===== src/rtl/dnn_acc_pkg.sv =====
// Shared definitions for the DNN accelerator command path.
// Holds the header opcode encoding, the sequencer state encoding (also
// exported on state_tap), the run-timeout error code and a helper that
// assembles the status reply byte.
package dnn_acc_pkg;

    // Header byte bits [7:6]
    typedef enum logic [1:0] {
        OP_LOAD_WT  = 2'b00,
        OP_LOAD_DIN = 2'b01,
        OP_RUN      = 2'b10,
        OP_STATUS   = 2'b11
    } opcode_e;

    // Encodings are visible outside the block through state_tap
    typedef enum logic [2:0] {
        ST_IDLE    = 3'd0,
        ST_PAYLOAD = 3'd1,
        ST_SHIFT   = 3'd2,
        ST_LOAD    = 3'd3,
        ST_RUN     = 3'd4,
        ST_CAPTURE = 3'd5,
        ST_TX      = 3'd6
    } state_e;

    // Reply byte sent when the PE array never signals completion
    localparam logic [7:0] ERR_TIMEOUT = 8'hEE;

    function automatic logic [7:0] status_byte(input logic       ovr,
                                               input logic       tmo,
                                               input logic [1:0] pe_sel);
        return {ovr, 3'b000, tmo, 1'b0, pe_sel};
    endfunction

endpackage


===== src/rtl/dnn_byte_serializer.sv =====
// Byte-to-bit serializer feeding the PE array scan input.
// Ports:
//   clk, reset : clock, asynchronous active-high reset
//   load, din  : capture a payload byte (takes priority over shift)
//   shift      : shift left one bit this cycle
//   sp_din     : current serial bit, MSB first (a flop output, glitch-free)
//   last       : high during the 8th shift cycle of the current byte
module dnn_byte_serializer (
    input  logic       clk,
    input  logic       reset,
    input  logic       load,
    input  logic [7:0] din,
    input  logic       shift,
    output logic       sp_din,
    output logic       last
);

    logic [7:0] sr;
    logic [2:0] bit_cnt;

    // NOTE: sequential state uses non-blocking assignments so every flop
    // samples the pre-edge values regardless of statement order.
    always_ff @(posedge clk or posedge reset) begin
        if (reset) begin
            sr      <= '0;
            bit_cnt <= '0;
        end else if (load) begin
            sr      <= din;
            bit_cnt <= '0;
        end else if (shift) begin
            // Zeros shift in, so sp_din idles low once a byte is drained
            sr      <= {sr[6:0], 1'b0};
            bit_cnt <= bit_cnt + 3'd1;
        end
    end

    assign sp_din = sr[7];
    assign last   = shift && (bit_cnt == 3'd7);

endmodule


===== src/rtl/dnn_cmd_sequencer.sv =====
// UART command sequencer for a small PE array.
// Decodes header bytes (LOAD_WT, LOAD_DIN, RUN, STATUS), serializes payload
// bytes into the array, runs the array with a timeout and replies over UART.
// Ports:
//   clk, reset           : clock, asynchronous active-high reset
//   rx_data, rx_valid    : received byte, valid for one cycle
//   tx_data, tx_start    : reply byte and one-cycle start pulse
//   tx_busy              : transmitter busy, holds off tx_start
//   sel_pe               : PE index from the last header
//   sipo_en, sipo_en2    : weight / data scan enables
//   sp_din               : serial scan bit
//   sp_load, sp_load2    : weight / data parallel-load strobes
//   ps_load              : result capture strobe
//   pe_en                : PE array run enable
//   pe_done, pe_result   : completion pulse and result
//   state_tap            : current state code
//   overrun              : sticky flag, a byte arrived while busy
module dnn_cmd_sequencer
    import dnn_acc_pkg::*;
#(
    parameter int PAYLOAD_BYTES = 2,
    parameter int RUN_TIMEOUT   = 1023
) (
    input  logic       clk,
    input  logic       reset,
    input  logic [7:0] rx_data,
    input  logic       rx_valid,
    output logic [7:0] tx_data,
    output logic       tx_start,
    input  logic       tx_busy,
    output logic [1:0] sel_pe,
    output logic       sipo_en,
    output logic       sipo_en2,
    output logic       sp_din,
    output logic       sp_load,
    output logic       sp_load2,
    output logic       ps_load,
    output logic       pe_en,
    input  logic       pe_done,
    input  logic [7:0] pe_result,
    output logic [2:0] state_tap,
    output logic       overrun
);

    localparam int              RUN_W    = $clog2(RUN_TIMEOUT + 1);
    localparam logic [RUN_W-1:0] RUN_LAST = RUN_W'(RUN_TIMEOUT - 1);
    localparam logic [3:0]      CNT_LAST = 4'(PAYLOAD_BYTES - 1);

    state_e           state_q, state_d;
    opcode_e          op_q, op_d;
    logic [1:0]       sel_d;
    logic [3:0]       byte_cnt_q, byte_cnt_d;
    logic [RUN_W-1:0] run_cnt_q, run_cnt_d;
    logic [7:0]       reply_q, reply_d;
    logic             is_status_q, is_status_d;
    logic             last_timeout_q, last_timeout_d;
    logic             overrun_d;
    logic [7:0]       tx_data_d;
    logic             tx_start_d;
    logic             sipo_en_d, sipo_en2_d, sp_load_d, sp_load2_d;
    logic             ps_load_d, pe_en_d;
    logic             ser_load, ser_last;

    dnn_byte_serializer u_ser (
        .clk    (clk),
        .reset  (reset),
        .load   (ser_load),
        .din    (rx_data),
        .shift  (state_q == ST_SHIFT),
        .sp_din (sp_din),
        .last   (ser_last)
    );

    // NOTE: every signal written here gets a default first, so no path
    // through the case leaves a value unassigned and no latch is inferred.
    always_comb begin
        state_d        = state_q;
        op_d           = op_q;
        sel_d          = sel_pe;
        byte_cnt_d     = byte_cnt_q;
        run_cnt_d      = run_cnt_q;
        reply_d        = reply_q;
        is_status_d    = is_status_q;
        last_timeout_d = last_timeout_q;
        overrun_d      = overrun;
        tx_data_d      = tx_data;
        tx_start_d     = 1'b0;
        ser_load       = 1'b0;

        case (state_q)
            ST_IDLE: begin
                if (rx_valid) begin
                    op_d        = opcode_e'(rx_data[7:6]);
                    sel_d       = rx_data[1:0];
                    byte_cnt_d  = '0;
                    run_cnt_d   = '0;
                    is_status_d = 1'b0;
                    case (opcode_e'(rx_data[7:6]))
                        OP_LOAD_WT, OP_LOAD_DIN: state_d = ST_PAYLOAD;
                        OP_RUN:                  state_d = ST_RUN;
                        OP_STATUS: begin
                            // Status reports the PE index of this header
                            reply_d     = status_byte(overrun, last_timeout_q, rx_data[1:0]);
                            is_status_d = 1'b1;
                            state_d     = ST_TX;
                        end
                        default:                 state_d = ST_IDLE;
                    endcase
                end
            end
            ST_PAYLOAD: begin
                if (rx_valid) begin
                    ser_load = 1'b1;
                    state_d  = ST_SHIFT;
                end
            end
            ST_SHIFT: begin
                if (ser_last) begin
                    if (byte_cnt_q < CNT_LAST) begin
                        byte_cnt_d = byte_cnt_q + 4'd1;
                        state_d    = ST_PAYLOAD;
                    end else begin
                        byte_cnt_d = '0;
                        state_d    = ST_LOAD;
                    end
                end
            end
            ST_LOAD: state_d = ST_IDLE;
            ST_RUN: begin
                // Completion is checked first so it wins on the timeout cycle
                if (pe_done) begin
                    reply_d = pe_result;
                    state_d = ST_CAPTURE;
                end else if (run_cnt_q == RUN_LAST) begin
                    reply_d        = ERR_TIMEOUT;
                    last_timeout_d = 1'b1;
                    state_d        = ST_TX;
                end else begin
                    run_cnt_d = run_cnt_q + 1'b1;
                end
            end
            ST_CAPTURE: state_d = ST_TX;
            ST_TX: begin
                if (!tx_busy) begin
                    tx_data_d  = reply_q;
                    tx_start_d = 1'b1;
                    state_d    = ST_IDLE;
                    if (is_status_q) begin
                        overrun_d      = 1'b0;
                        last_timeout_d = 1'b0;
                    end
                end
            end
            default: state_d = ST_IDLE;
        endcase

        // A byte dropped on the status send cycle must still be recorded,
        // so setting overrun overrides the clear above.
        if (rx_valid && (state_q != ST_IDLE) && (state_q != ST_PAYLOAD))
            overrun_d = 1'b1;

        // Controls are decoded from the next state and registered, so they
        // line up with state_tap and never glitch.
        sipo_en_d  = (state_d == ST_SHIFT) && (op_d == OP_LOAD_WT);
        sipo_en2_d = (state_d == ST_SHIFT) && (op_d == OP_LOAD_DIN);
        sp_load_d  = (state_d == ST_LOAD)  && (op_d == OP_LOAD_WT);
        sp_load2_d = (state_d == ST_LOAD)  && (op_d == OP_LOAD_DIN);
        ps_load_d  = (state_d == ST_CAPTURE);
        pe_en_d    = (state_d == ST_RUN);
    end

    always_ff @(posedge clk or posedge reset) begin
        if (reset) begin
            state_q        <= ST_IDLE;
            op_q           <= OP_LOAD_WT;
            sel_pe         <= '0;
            byte_cnt_q     <= '0;
            run_cnt_q      <= '0;
            reply_q        <= '0;
            is_status_q    <= 1'b0;
            last_timeout_q <= 1'b0;
            overrun        <= 1'b0;
            tx_data        <= '0;
            tx_start       <= 1'b0;
            sipo_en        <= 1'b0;
            sipo_en2       <= 1'b0;
            sp_load        <= 1'b0;
            sp_load2       <= 1'b0;
            ps_load        <= 1'b0;
            pe_en          <= 1'b0;
        end else begin
            state_q        <= state_d;
            op_q           <= op_d;
            sel_pe         <= sel_d;
            byte_cnt_q     <= byte_cnt_d;
            run_cnt_q      <= run_cnt_d;
            reply_q        <= reply_d;
            is_status_q    <= is_status_d;
            last_timeout_q <= last_timeout_d;
            overrun        <= overrun_d;
            tx_data        <= tx_data_d;
            tx_start       <= tx_start_d;
            sipo_en        <= sipo_en_d;
            sipo_en2       <= sipo_en2_d;
            sp_load        <= sp_load_d;
            sp_load2       <= sp_load2_d;
            ps_load        <= ps_load_d;
            pe_en          <= pe_en_d;
        end
    end

    assign state_tap = state_q;

endmodule


===== config.mk =====
export PLATFORM = asap7
export DESIGN_NAME = dnn_cmd_sequencer
export DESIGN_NICKNAME = d
export VERILOG_FILES = /design/src/rtl/dnn_acc_pkg.sv /design/src/rtl/dnn_byte_serializer.sv /design/src/rtl/dnn_cmd_sequencer.sv
export SDC_FILE = /design/constraint.sdc
export NUM_CORES = 1
export LEC_CHECK = 0
export BUFFER_PORTS_ARGS = -buffer_cell BUFx4_ASAP7_75t_R
export CELL_PAD_IN_SITES_DETAIL_PLACEMENT = 1
export CELL_PAD_IN_SITES_GLOBAL_PLACEMENT = 1
export CORE_ASPECT_RATIO = 1.4
export CORE_UTILIZATION = 45
export CORNER = TC
export DETAILED_ROUTE_END_ITERATION = 7
export GPL_TIMING_DRIVEN = 1
export HOLD_SLACK_MARGIN = 5.0
export PLACE_DENSITY_LB_ADDON = 0.1
export SLEW_MARGIN = 20
export SYNTH_ARGS = -nofsm -noshare
export SYNTH_HDL_FRONTEND = slang
export SYNTH_SLANG_ARGS = --single-unit

===== constraint.sdc =====
# times in ps, capacitances in fF
create_clock -name clk -period 410 [get_ports clk]
set_input_delay 82 -clock clk [delete_from_list [all_inputs] [get_ports clk]]
set_output_delay 82 -clock clk [all_outputs]
set_load 1 [all_outputs]

==> metrics, run 1 <==
Routed WL per cell 1.73 um; WP data arrival 239 ps; fmax 3110 MHz; io pins 43; RePlAce Congestion 0.505; P per Cell Area 13,700 mW/mm^2; hold buffer count at cts 0; relative slew slack 0.607; maximum VDD drop 4130 uV; Reg area 20.8 sq um; CTS tree done; Setup Buffers After CTS 0; top post-synthesis cells by area DFFASRHQNx1 52%, NAND2x1 6.1%, OA21x2 5.1%, INVx1 4.7%, AND3x1 3.3%; Syn Inst Count 272; kind of critical path flip-flop to primary output; Post-DP HPWL 594 um; placed cells ~440; Ys Warns 1; Power Internal around 430 uW; Clock Skew 4.54 ps; Initial Util 0.457; final non-filler cell area 49.7 sq um; Async SR Flop Fraction 1.00; total power 682 uW; H-tree level count 2; Slew Viols, Final 0; worst skew pair latency a little over 60 ps; die area 132 sq um; largest net degree at the start of global routing 56; Multi-input gate area approximately 16 sq um; share of cells above drive strength 1 0.305; area share of the largest cell type after synthesis 0.519; vias per cell between 6 and 7; RSZ-0062 raised after global routing no; switching fraction of total power 0.366; Hold Crit Class input port to asynchronous set/reset pin; Clk network pwr share 0.114; TNS Setup 0 ps; DRC 0; Overflow after GRT 0; Syn Area/Cell ~0.15 sq um; final hold violation count 0; status finished clean; Post-Synthesis Cell Area 40.2 sq um; WP data required 328 ps; clock root buffer BUFx4; Tcrit/Tclk final 0.783; final hold slack between 30 and 40 ps; die height 13.2 um; leakage power 33.0 nW; final worst path period need 321 ps; endpoints failing setup 0; Core ar. 87.9 sq um; total wire length 781 um; number of max-cap violations 0; # rows 41; worst setup margin 88.8 ps; CTS max path bufs 2; Placed Area 48.5 sq um; Die Width 9.98 um; total net switching power 249 uW; non-filler instance count after layout around 450; TritonRoute pass-1 iters 4; CTS sink cnt 55; Setup crit end kind primary output; Global Route Usage Sum 0.0755; post-route ant nets 0; CP max FO 11; Adder-Cell Fraction of Synth Area 0; Distinct cells, synth 35; XOR/XNOR Fraction of Synth Area 0.0200; worst slew pin tran 126 ps; port bufs 42; Iter 0 DRT Violations 96; area leader, netlist DFFASRHQNx1; global-route wire length before repair 1270 um; Num CTS Buffers 5; #FFs+latches synth 55; final design utilization 0.566; Filler Cell Count 636; post-CTS sizing 0; Worst-path clk slew 32 ps; routed via count between 2,000 and 3,000; Post-synth top flop DFFASRHQNx1; post-synthesis sequential area ratio 0.519; Setup WS pre-CTS 91.4 ps; vias in the first global route 2,678; Layout Nets 390; main combinational cell family by area after synthesis simple AND/OR/NAND/NOR gates; sequential power share 0.421; # diodes 0; Layout Area Growth over Synthesis 23.9%; Setup crit start kind flip-flop; simple-gate share of the synthesized area 0.219; Logic pwr share 0.465; Compound-Gate Fraction of Synth Area 0.170
==> sequential cells by signal, summed over array words and instances, names as in the netlist <==
register	count
byte_cnt_q	1
reply_q	8
tx_data	8
ps_load	1
state_tap	3
sipo_en2	1
overrun	1
u_ser.bit_cnt	3
is_status_q	1
sp_load2	1
sel_pe	2
pe_en	1
last_timeout_q	1
sp_load	1
tx_start	1
sipo_en	1
run_cnt_q	10
op_q	2
u_ser.sr	8
==> logic make-up after synthesis <==
family | count (synthesis)
compound gates | 61
xor+xnor | 5
buf+inv | 55
flops | 55
other cells | 1
simple gates | 95
==> power groups by stage <==
stage	Sequential (mW)	Combinational (mW)	Clock, mW
floorplan	0.281	0.260	0
global placement	0.291	0.311	0
detailed placement	0.293	0.315	0
CTS	0.288	0.317	0.0793
global route	0.292	0.332	0.0839
finish	0.287	0.317	0.0776
==> worst max-delay path: stages (launching register included) <==
cell	delay, ps
DFFASRHQNx1	101
INVx1	41
BUFx4	36
==> cell usage in the layout, fill, tap and decap left out, types with 2 or more instances in the layout <==
cell type	Yosys	final
OA21x2	20	20
INVx2	3	4
AND3x1	15	15
OR4x1	6	6
NOR3x1	3	3
OR2x2	4	4
BUFx4	0	47
TIEHIx1	1	55
OR3x1	14	14
NOR2x1	7	7
XOR2x2	3	3
OAI21x1	5	5
AND4x1	5	5
INVx3	0	2
AND2x2	10	10
NAND2x1	28	28
DFFASRHQNx1	55	55
AO21x1	15	15
OA22x2	3	3
XNOR2x2	2	2
INVx1	43	42
OA211x2	9	9
==> cell usage after synthesis, drive strengths merged, types with 2 or more instances <==
master	n
XNOR2	2
BUF	9
OA22	3
AO221	2
NAND2	29
OA21	20
OR3	14
OR4	7
AO21	15
NOR3	3
INV	46
NOR2	7
OA211	9
DFFASRHQN	55
AND4	5
OAI21	5
AND2	10
OR2	4
XOR2	3
AND3	15
==> worst paths after layout <==
| kind | startpoint | to | slack, ps | depth (start not counted) |
|---|---|---|---|---|
| max | state_tap[1] | state_tap[1] | 89 | 2 |
| min | reset | tx_data[1] | 38 | 2 |
| max reg2reg | state_tap[2] | pe_en | 91 | 6 |
| min reg2reg | is_status_q | is_status_q | 57 | 1 |
| max in group asynchronous | reset | state_tap[0] | 268 | 4 |
| min in group clk | rx_data[5] | u_ser.sr[5] | 44 | 2 |
==> metal layers <==
layer	GRT usage	vias to the layer above	wire, um
M2	0.159	1536	283
M7	0	-	0
M5	0.0271	0	26
M3	0.162	111	424
M6	0	0	0
M1	-	1044	-
M4	0.0199	29	47
==> final cells by class <==
class,instances,area share
inverters,46,0.0416
clock buffers,5,0.0103
clock inverters,3,0.00469
repair buffers,45,0.0973
tie cells,55,0.0484
multi-input cells,161,0.330
well taps,82,0.0481
flip-flops and latches,55,0.419
No activity file was read; power rests on OpenSTA's default activity.
==> run 2, diff against run 1 <==
==> constraint.sdc (replaced) <==
# times in ps, capacitances in fF
create_clock -name clk -period 300 [get_ports clk]
set_input_delay 60 -clock clk [delete_from_list [all_inputs] [get_ports clk]]
set_output_delay 60 -clock clk [all_outputs]
set_load 1 [all_outputs]
==> metrics, run 2 (synthesized netlist as in run 1, its figures left out) <==
Global Route Usage Sum 0.0779; routed via count 2,810; Layout Area Growth over Synthesis 26.5%; kind of critical path flip-flop to flip-flop; gr busiest metal M3; CTS max path bufs 2; WP data arrival 334 ps; CP max FO 4; # rows 41; final hold violation count 0; Routed WL per cell 1.73 um; worst setup margin approximately 8.5 ps; final hold slack about 10 ps; Power Internal a little over 600 uW; CP max stage delay roughly 77 ps; TritonRoute pass-1 iters 3; P per Cell Area approximately 19,000 mW/mm^2; total wire length 805 um; Layout Nets 404; number of max-cap violations 0; Die Width about 10 um; Num CTS Buffers 5; fmax 3430 MHz; Hold Crit Class input port to asynchronous set/reset pin; relative slew slack 0.674; GRT M3 Usage 0.172; Core ar. just under 90 sq um; placed cells 456; M2 usage 0.160; critical-path cell list OR4x1, OR4x2, BUFx3, NOR3x1, OR3x1, AND4x1; total net switching power approximately 350 uW; Clock Skew 5.31 ps; final worst path period need roughly 290 ps; io pins 43; non-filler instance count after layout 466; Logic pwr share 0.483; Overflow after GRT 0; share of cells above drive strength 1 0.331; top register by number of flip-flops run_cnt_q; # diodes 0; RSZ-0062 raised after global routing no; Setup crit start kind flip-flop; vias in the first global route between 2,000 and 3,000; Tcrit/Tclk final 0.972; die height around 13 um; Setup WS pre-CTS roughly 13 ps; status finished clean; max FFs per register 10; CTS sink cnt 55; leakage power 35.2 nW; worst slew pin tran 104 ps; total power 955 uW; CTS tree done; Post-DP HPWL 625 um; Slew Viols, Final 0; sequential power share 0.402; port bufs 42; Clk network pwr share 0.115; Initial Util 0.457; Filler Cell Count 642; switching fraction of total power 0.364; vias per cell 6.03; DRC 0; endpoints failing setup 0; WP data required ~340 ps; Setup crit end kind flip-flop; clock root buffer BUFx4; commonest non-fill, non-tap cells in the layout 55 x DFFASRHQNx1, 55 x TIEHIx1, 47 x BUFx4; RePlAce Congestion 0.508; maximum VDD drop ~4600 uV; post-route ant nets 0; global-route wire length before repair about 1300 um; largest net degree at the start of global routing 45; TNS Setup 0 ps; worst skew pair latency 61 ps; die area 132 sq um; H-tree level count 2; Iter 0 DRT Violations 66; M4 GRT Util 0.0212; Worst-path clk slew ~32 ps; critical path's slowest cell DFFASRHQNx1
run 2: changes by cell type in the layout (fill, tap and decap cells not counted), sizes merged:
cell	before	now
BUF	50	64
run 2: cell type report:
cell class | instances | area (sq um) | share of cell area
flip-flops and latches | 55 | 20.8 | 0.411
tie cells | 55 | 2.41 | 0.0474
clock buffers | 5 | 0.510 | 0.0100
repair buffers | 59 | 5.83 | 0.115
multi-input cells | 161 | 16.4 | 0.324
clock inverters | 3 | 0.292 | 0.00574
inverters | 46 | 2.07 | 0.0408
well taps | 82 | 2.39 | 0.0471
run 2: timing repair:
action | CTS | global route
hold buffers | 0 | 0
resized for setup | 0 | 0
endpoints found under the setup margin | 0 | 2
setup buffers | 0 | 2
run 2: path summary, 6_finish.rpt:
check	start	to	slack, ps	depth (start not counted)
max	run_cnt_q[2]	sipo_en	9	6
min	reset	u_ser.sr[1]	10	2
max reg2reg	run_cnt_q[2]	sipo_en	9	6
min reg2reg	is_status_q	is_status_q	56	1
max in group asynchronous	reset	sp_load	205	3
min in group clk	rx_data[4]	u_ser.sr[4]	24	2
run 2: per-layer routing:
layer  vias to the layer above  wire, um  part of all wire
M1                        1072         -                 -
M2                        1590       281              0.35
M3                         119       448              0.56
M4                          29        48             0.060
M5                           0        26             0.032
M6                           0         0                 0
M7                           -         0                 0
run 2: stage by stage:
stage / utilization / instance area, sq um
after global placement: 0.567 / 49.8
after CTS: 0.576 / 50.6
after global routing: 0.578 / 50.8
after floorplan: - / 42.5
final: 0.578 / 50.8
after detailed placement: 0.567 / 49.8
run 2: power groups by stage:
stage	Combinational, mW	Clock [mW]	Sequential (mW)
2_1_floorplan	0.355	0	0.384
3_3_place_gp	0.453	0	0.390
3_5_place_dp	0.460	0	0.391
4_1_cts	0.463	0.112	0.385
5_1_grt	0.486	0.118	0.390
6_report	0.461	0.110	0.384
run 2: critical path, delay by kind of cell, from the launching register on:
family / cells / cell delay (ps)
simple gates: 5 / 170
buf+inv: 1 / 24
flops: 1 / 77
==> run 3, diff against run 2 <==
--- a/config.mk
+++ b/config.mk
@@ -9,7 +9,7 @@
 export CELL_PAD_IN_SITES_DETAIL_PLACEMENT = 1
 export CELL_PAD_IN_SITES_GLOBAL_PLACEMENT = 1
 export CORE_ASPECT_RATIO = 1.4
-export CORE_UTILIZATION = 45
+export CORE_UTILIZATION = 42
 export CORNER = TC
 export DETAILED_ROUTE_END_ITERATION = 7
 export GPL_TIMING_DRIVEN = 1
==> constraint.sdc (replaced) <==
# times in ps, capacitances in fF
create_clock -name clk -period 260 [get_ports clk]
set_input_delay 52 -clock clk [delete_from_list [all_inputs] [get_ports clk]]
set_output_delay 52 -clock clk [all_outputs]
set_load 1 [all_outputs]
==> metrics, run 3 (synthesized netlist as in run 1, its figures left out) <==
TritonRoute pass-1 iters 4; Slew Viols, Final 0; number of max-cap violations 0; sequential power share 0.352; Die Width 10.3 um; Critical path destination run_cnt_q[8]; Clk network pwr share 0.118; final design utilization 0.599; Reg2Reg Setup Slack -20 ps; max FFs per register 10; failing checks negative setup slack; worst skew pair latency about 60 ps; P per Cell Area ~22,000 mW/mm^2; H-tree level count 2; final non-filler cell area around 56 sq um; non-filler instance count after layout 512; port bufs 42; switching fraction of total power 0.345; post-route ant nets 0; routed via count 3,052; Logic pwr share 0.530; fmax 3580 MHz; final hold slack 15.7 ps; # rows 42; # diodes 0; wire length on M3 478 um; Tcrit/Tclk final 1.08; Worst-path clk slew around 30 ps; commonest non-fill, non-tap cells in the layout 55 x DFFASRHQNx1, 55 x TIEHIx1, 51 x BUFx3; share of cells above drive strength 1 0.416; Core ar. ~93 sq um; RSZ-0062 raised after global routing yes; Global Route Usage Sum 0.0788; Setup crit end kind flip-flop; Iter 0 DRT Violations 41; Routed WL per cell 1.72 um; final worst path period need approximately 280 ps; WP data required between 300 and 400 ps; M4 WL 47 um; Overflow after GRT 0; reg2reg end run_cnt_q[8]; CTS max path bufs 2; maximum VDD drop around 6500 uV; die area 139 sq um; kind of critical path flip-flop to flip-flop; placed cells 482; RePlAce Congestion 0.523; CTS tree done; Hold Crit Class input port to flip-flop; Setup crit start kind flip-flop; CTS sink cnt 55; Post-DP HPWL 639 um; Layout Area Growth over Synthesis 38.7%; Clock Skew 3.77 ps; final hold violation count 0; Initial Util 0.431; vias in the first global route 3,023; worst slew pin tran 124 ps; DRC 0; Num CTS Buffers 5; CP max FO 2; total net switching power 423 uW; clock root buffer BUFx4; Power Internal 803 uW; die height 13.6 um; Worst Setup SP run_cnt_q[1]; io pins 43; top register by number of flip-flops run_cnt_q; global-route wire length before repair ~1400 um; worst reg2reg path startpoint run_cnt_q[1]; hold buffer count at cts 0; vias per cell 5.96; endpoints failing setup 24; Layout Nets 448; status complete, but fails checks; relative slew slack 0.612; Setup WS pre-CTS -26.3 ps; M2 WL 323 um; worst r2r path cells 6; worst setup margin -19.6 ps; Placed Area 52.2 sq um; total wire length 883 um; largest net degree at the start of global routing 56; WP data arrival 325 ps; leakage power roughly 43 nW
-- run 3: cell type report --
class | count | area, sq um
sequential | 55 | 20.8
clock buffer | 7 | 0.889
multi-input combinational | 162 | 16.9
timing repair inverter | 1 | 0.0729
tap | 84 | 2.45
clock inverter | 1 | 0.0729
inverter | 46 | 2.16
fill | 690 | 37.4
tie | 55 | 2.41
timing repair buffer | 101 | 9.89
-- run 3: layer usage --
metal	GRT usage	vias to the layer above	part of all wire
M1	-	1163	-
M2	0.157	1741	0.37
M3	0.177	117	0.54
M4	0.0179	31	0.053
M5	0.0311	0	0.037
M6	0	0	0
M7	0	-	0
-- run 3: per-stage QoR --
step | total power [mW] | setup TNS, ps
floorplan | 0.856 | -243
global placement | 1.03 | -204
detailed placement | 1.04 | -300
CTS | 1.21 | -174
global route | 1.27 | -348
finish | 1.23 | -204
-- run 3: critical path: stages, from the launching register on --
cell	delay, ps
DFFASRHQNx1	67
BUFx3	25
OR5x1	45
AO211x2	29
OR4x1	43
XOR2x2	36
AND2x2	19
-- run 3: timing repair --
item,in CTS,in global routing
resized for setup,11,7
endpoints found under the setup margin,33,38
cloned,1,2
setup buffers,15,4
pin swaps,17,12
-- run 3: worst min-delay path by stage --
stage	start	end	slack, ps	cells after the start
3_5_place_dp	is_status_q	is_status_q	58	1
3_3_place_gp	is_status_q	is_status_q	58	1
4_1_cts	rx_data[5]	u_ser.sr[5]	15	2
2_1_floorplan	is_status_q	is_status_q	54	1
5_1_grt	rx_data[5]	u_ser.sr[5]	11	2
6_report	rx_data[5]	u_ser.sr[5]	16	2
-- run 3: power groups by stage --
stage | Clock, mW | Sequential, mW | Combinational, mW
6_report | 0.144 | 0.432 | 0.650
2_1_floorplan | 0 | 0.443 | 0.413
3_5_place_dp | 0 | 0.443 | 0.594
3_3_place_gp | 0 | 0.441 | 0.587
5_1_grt | 0.152 | 0.438 | 0.680
4_1_cts | 0.146 | 0.433 | 0.632
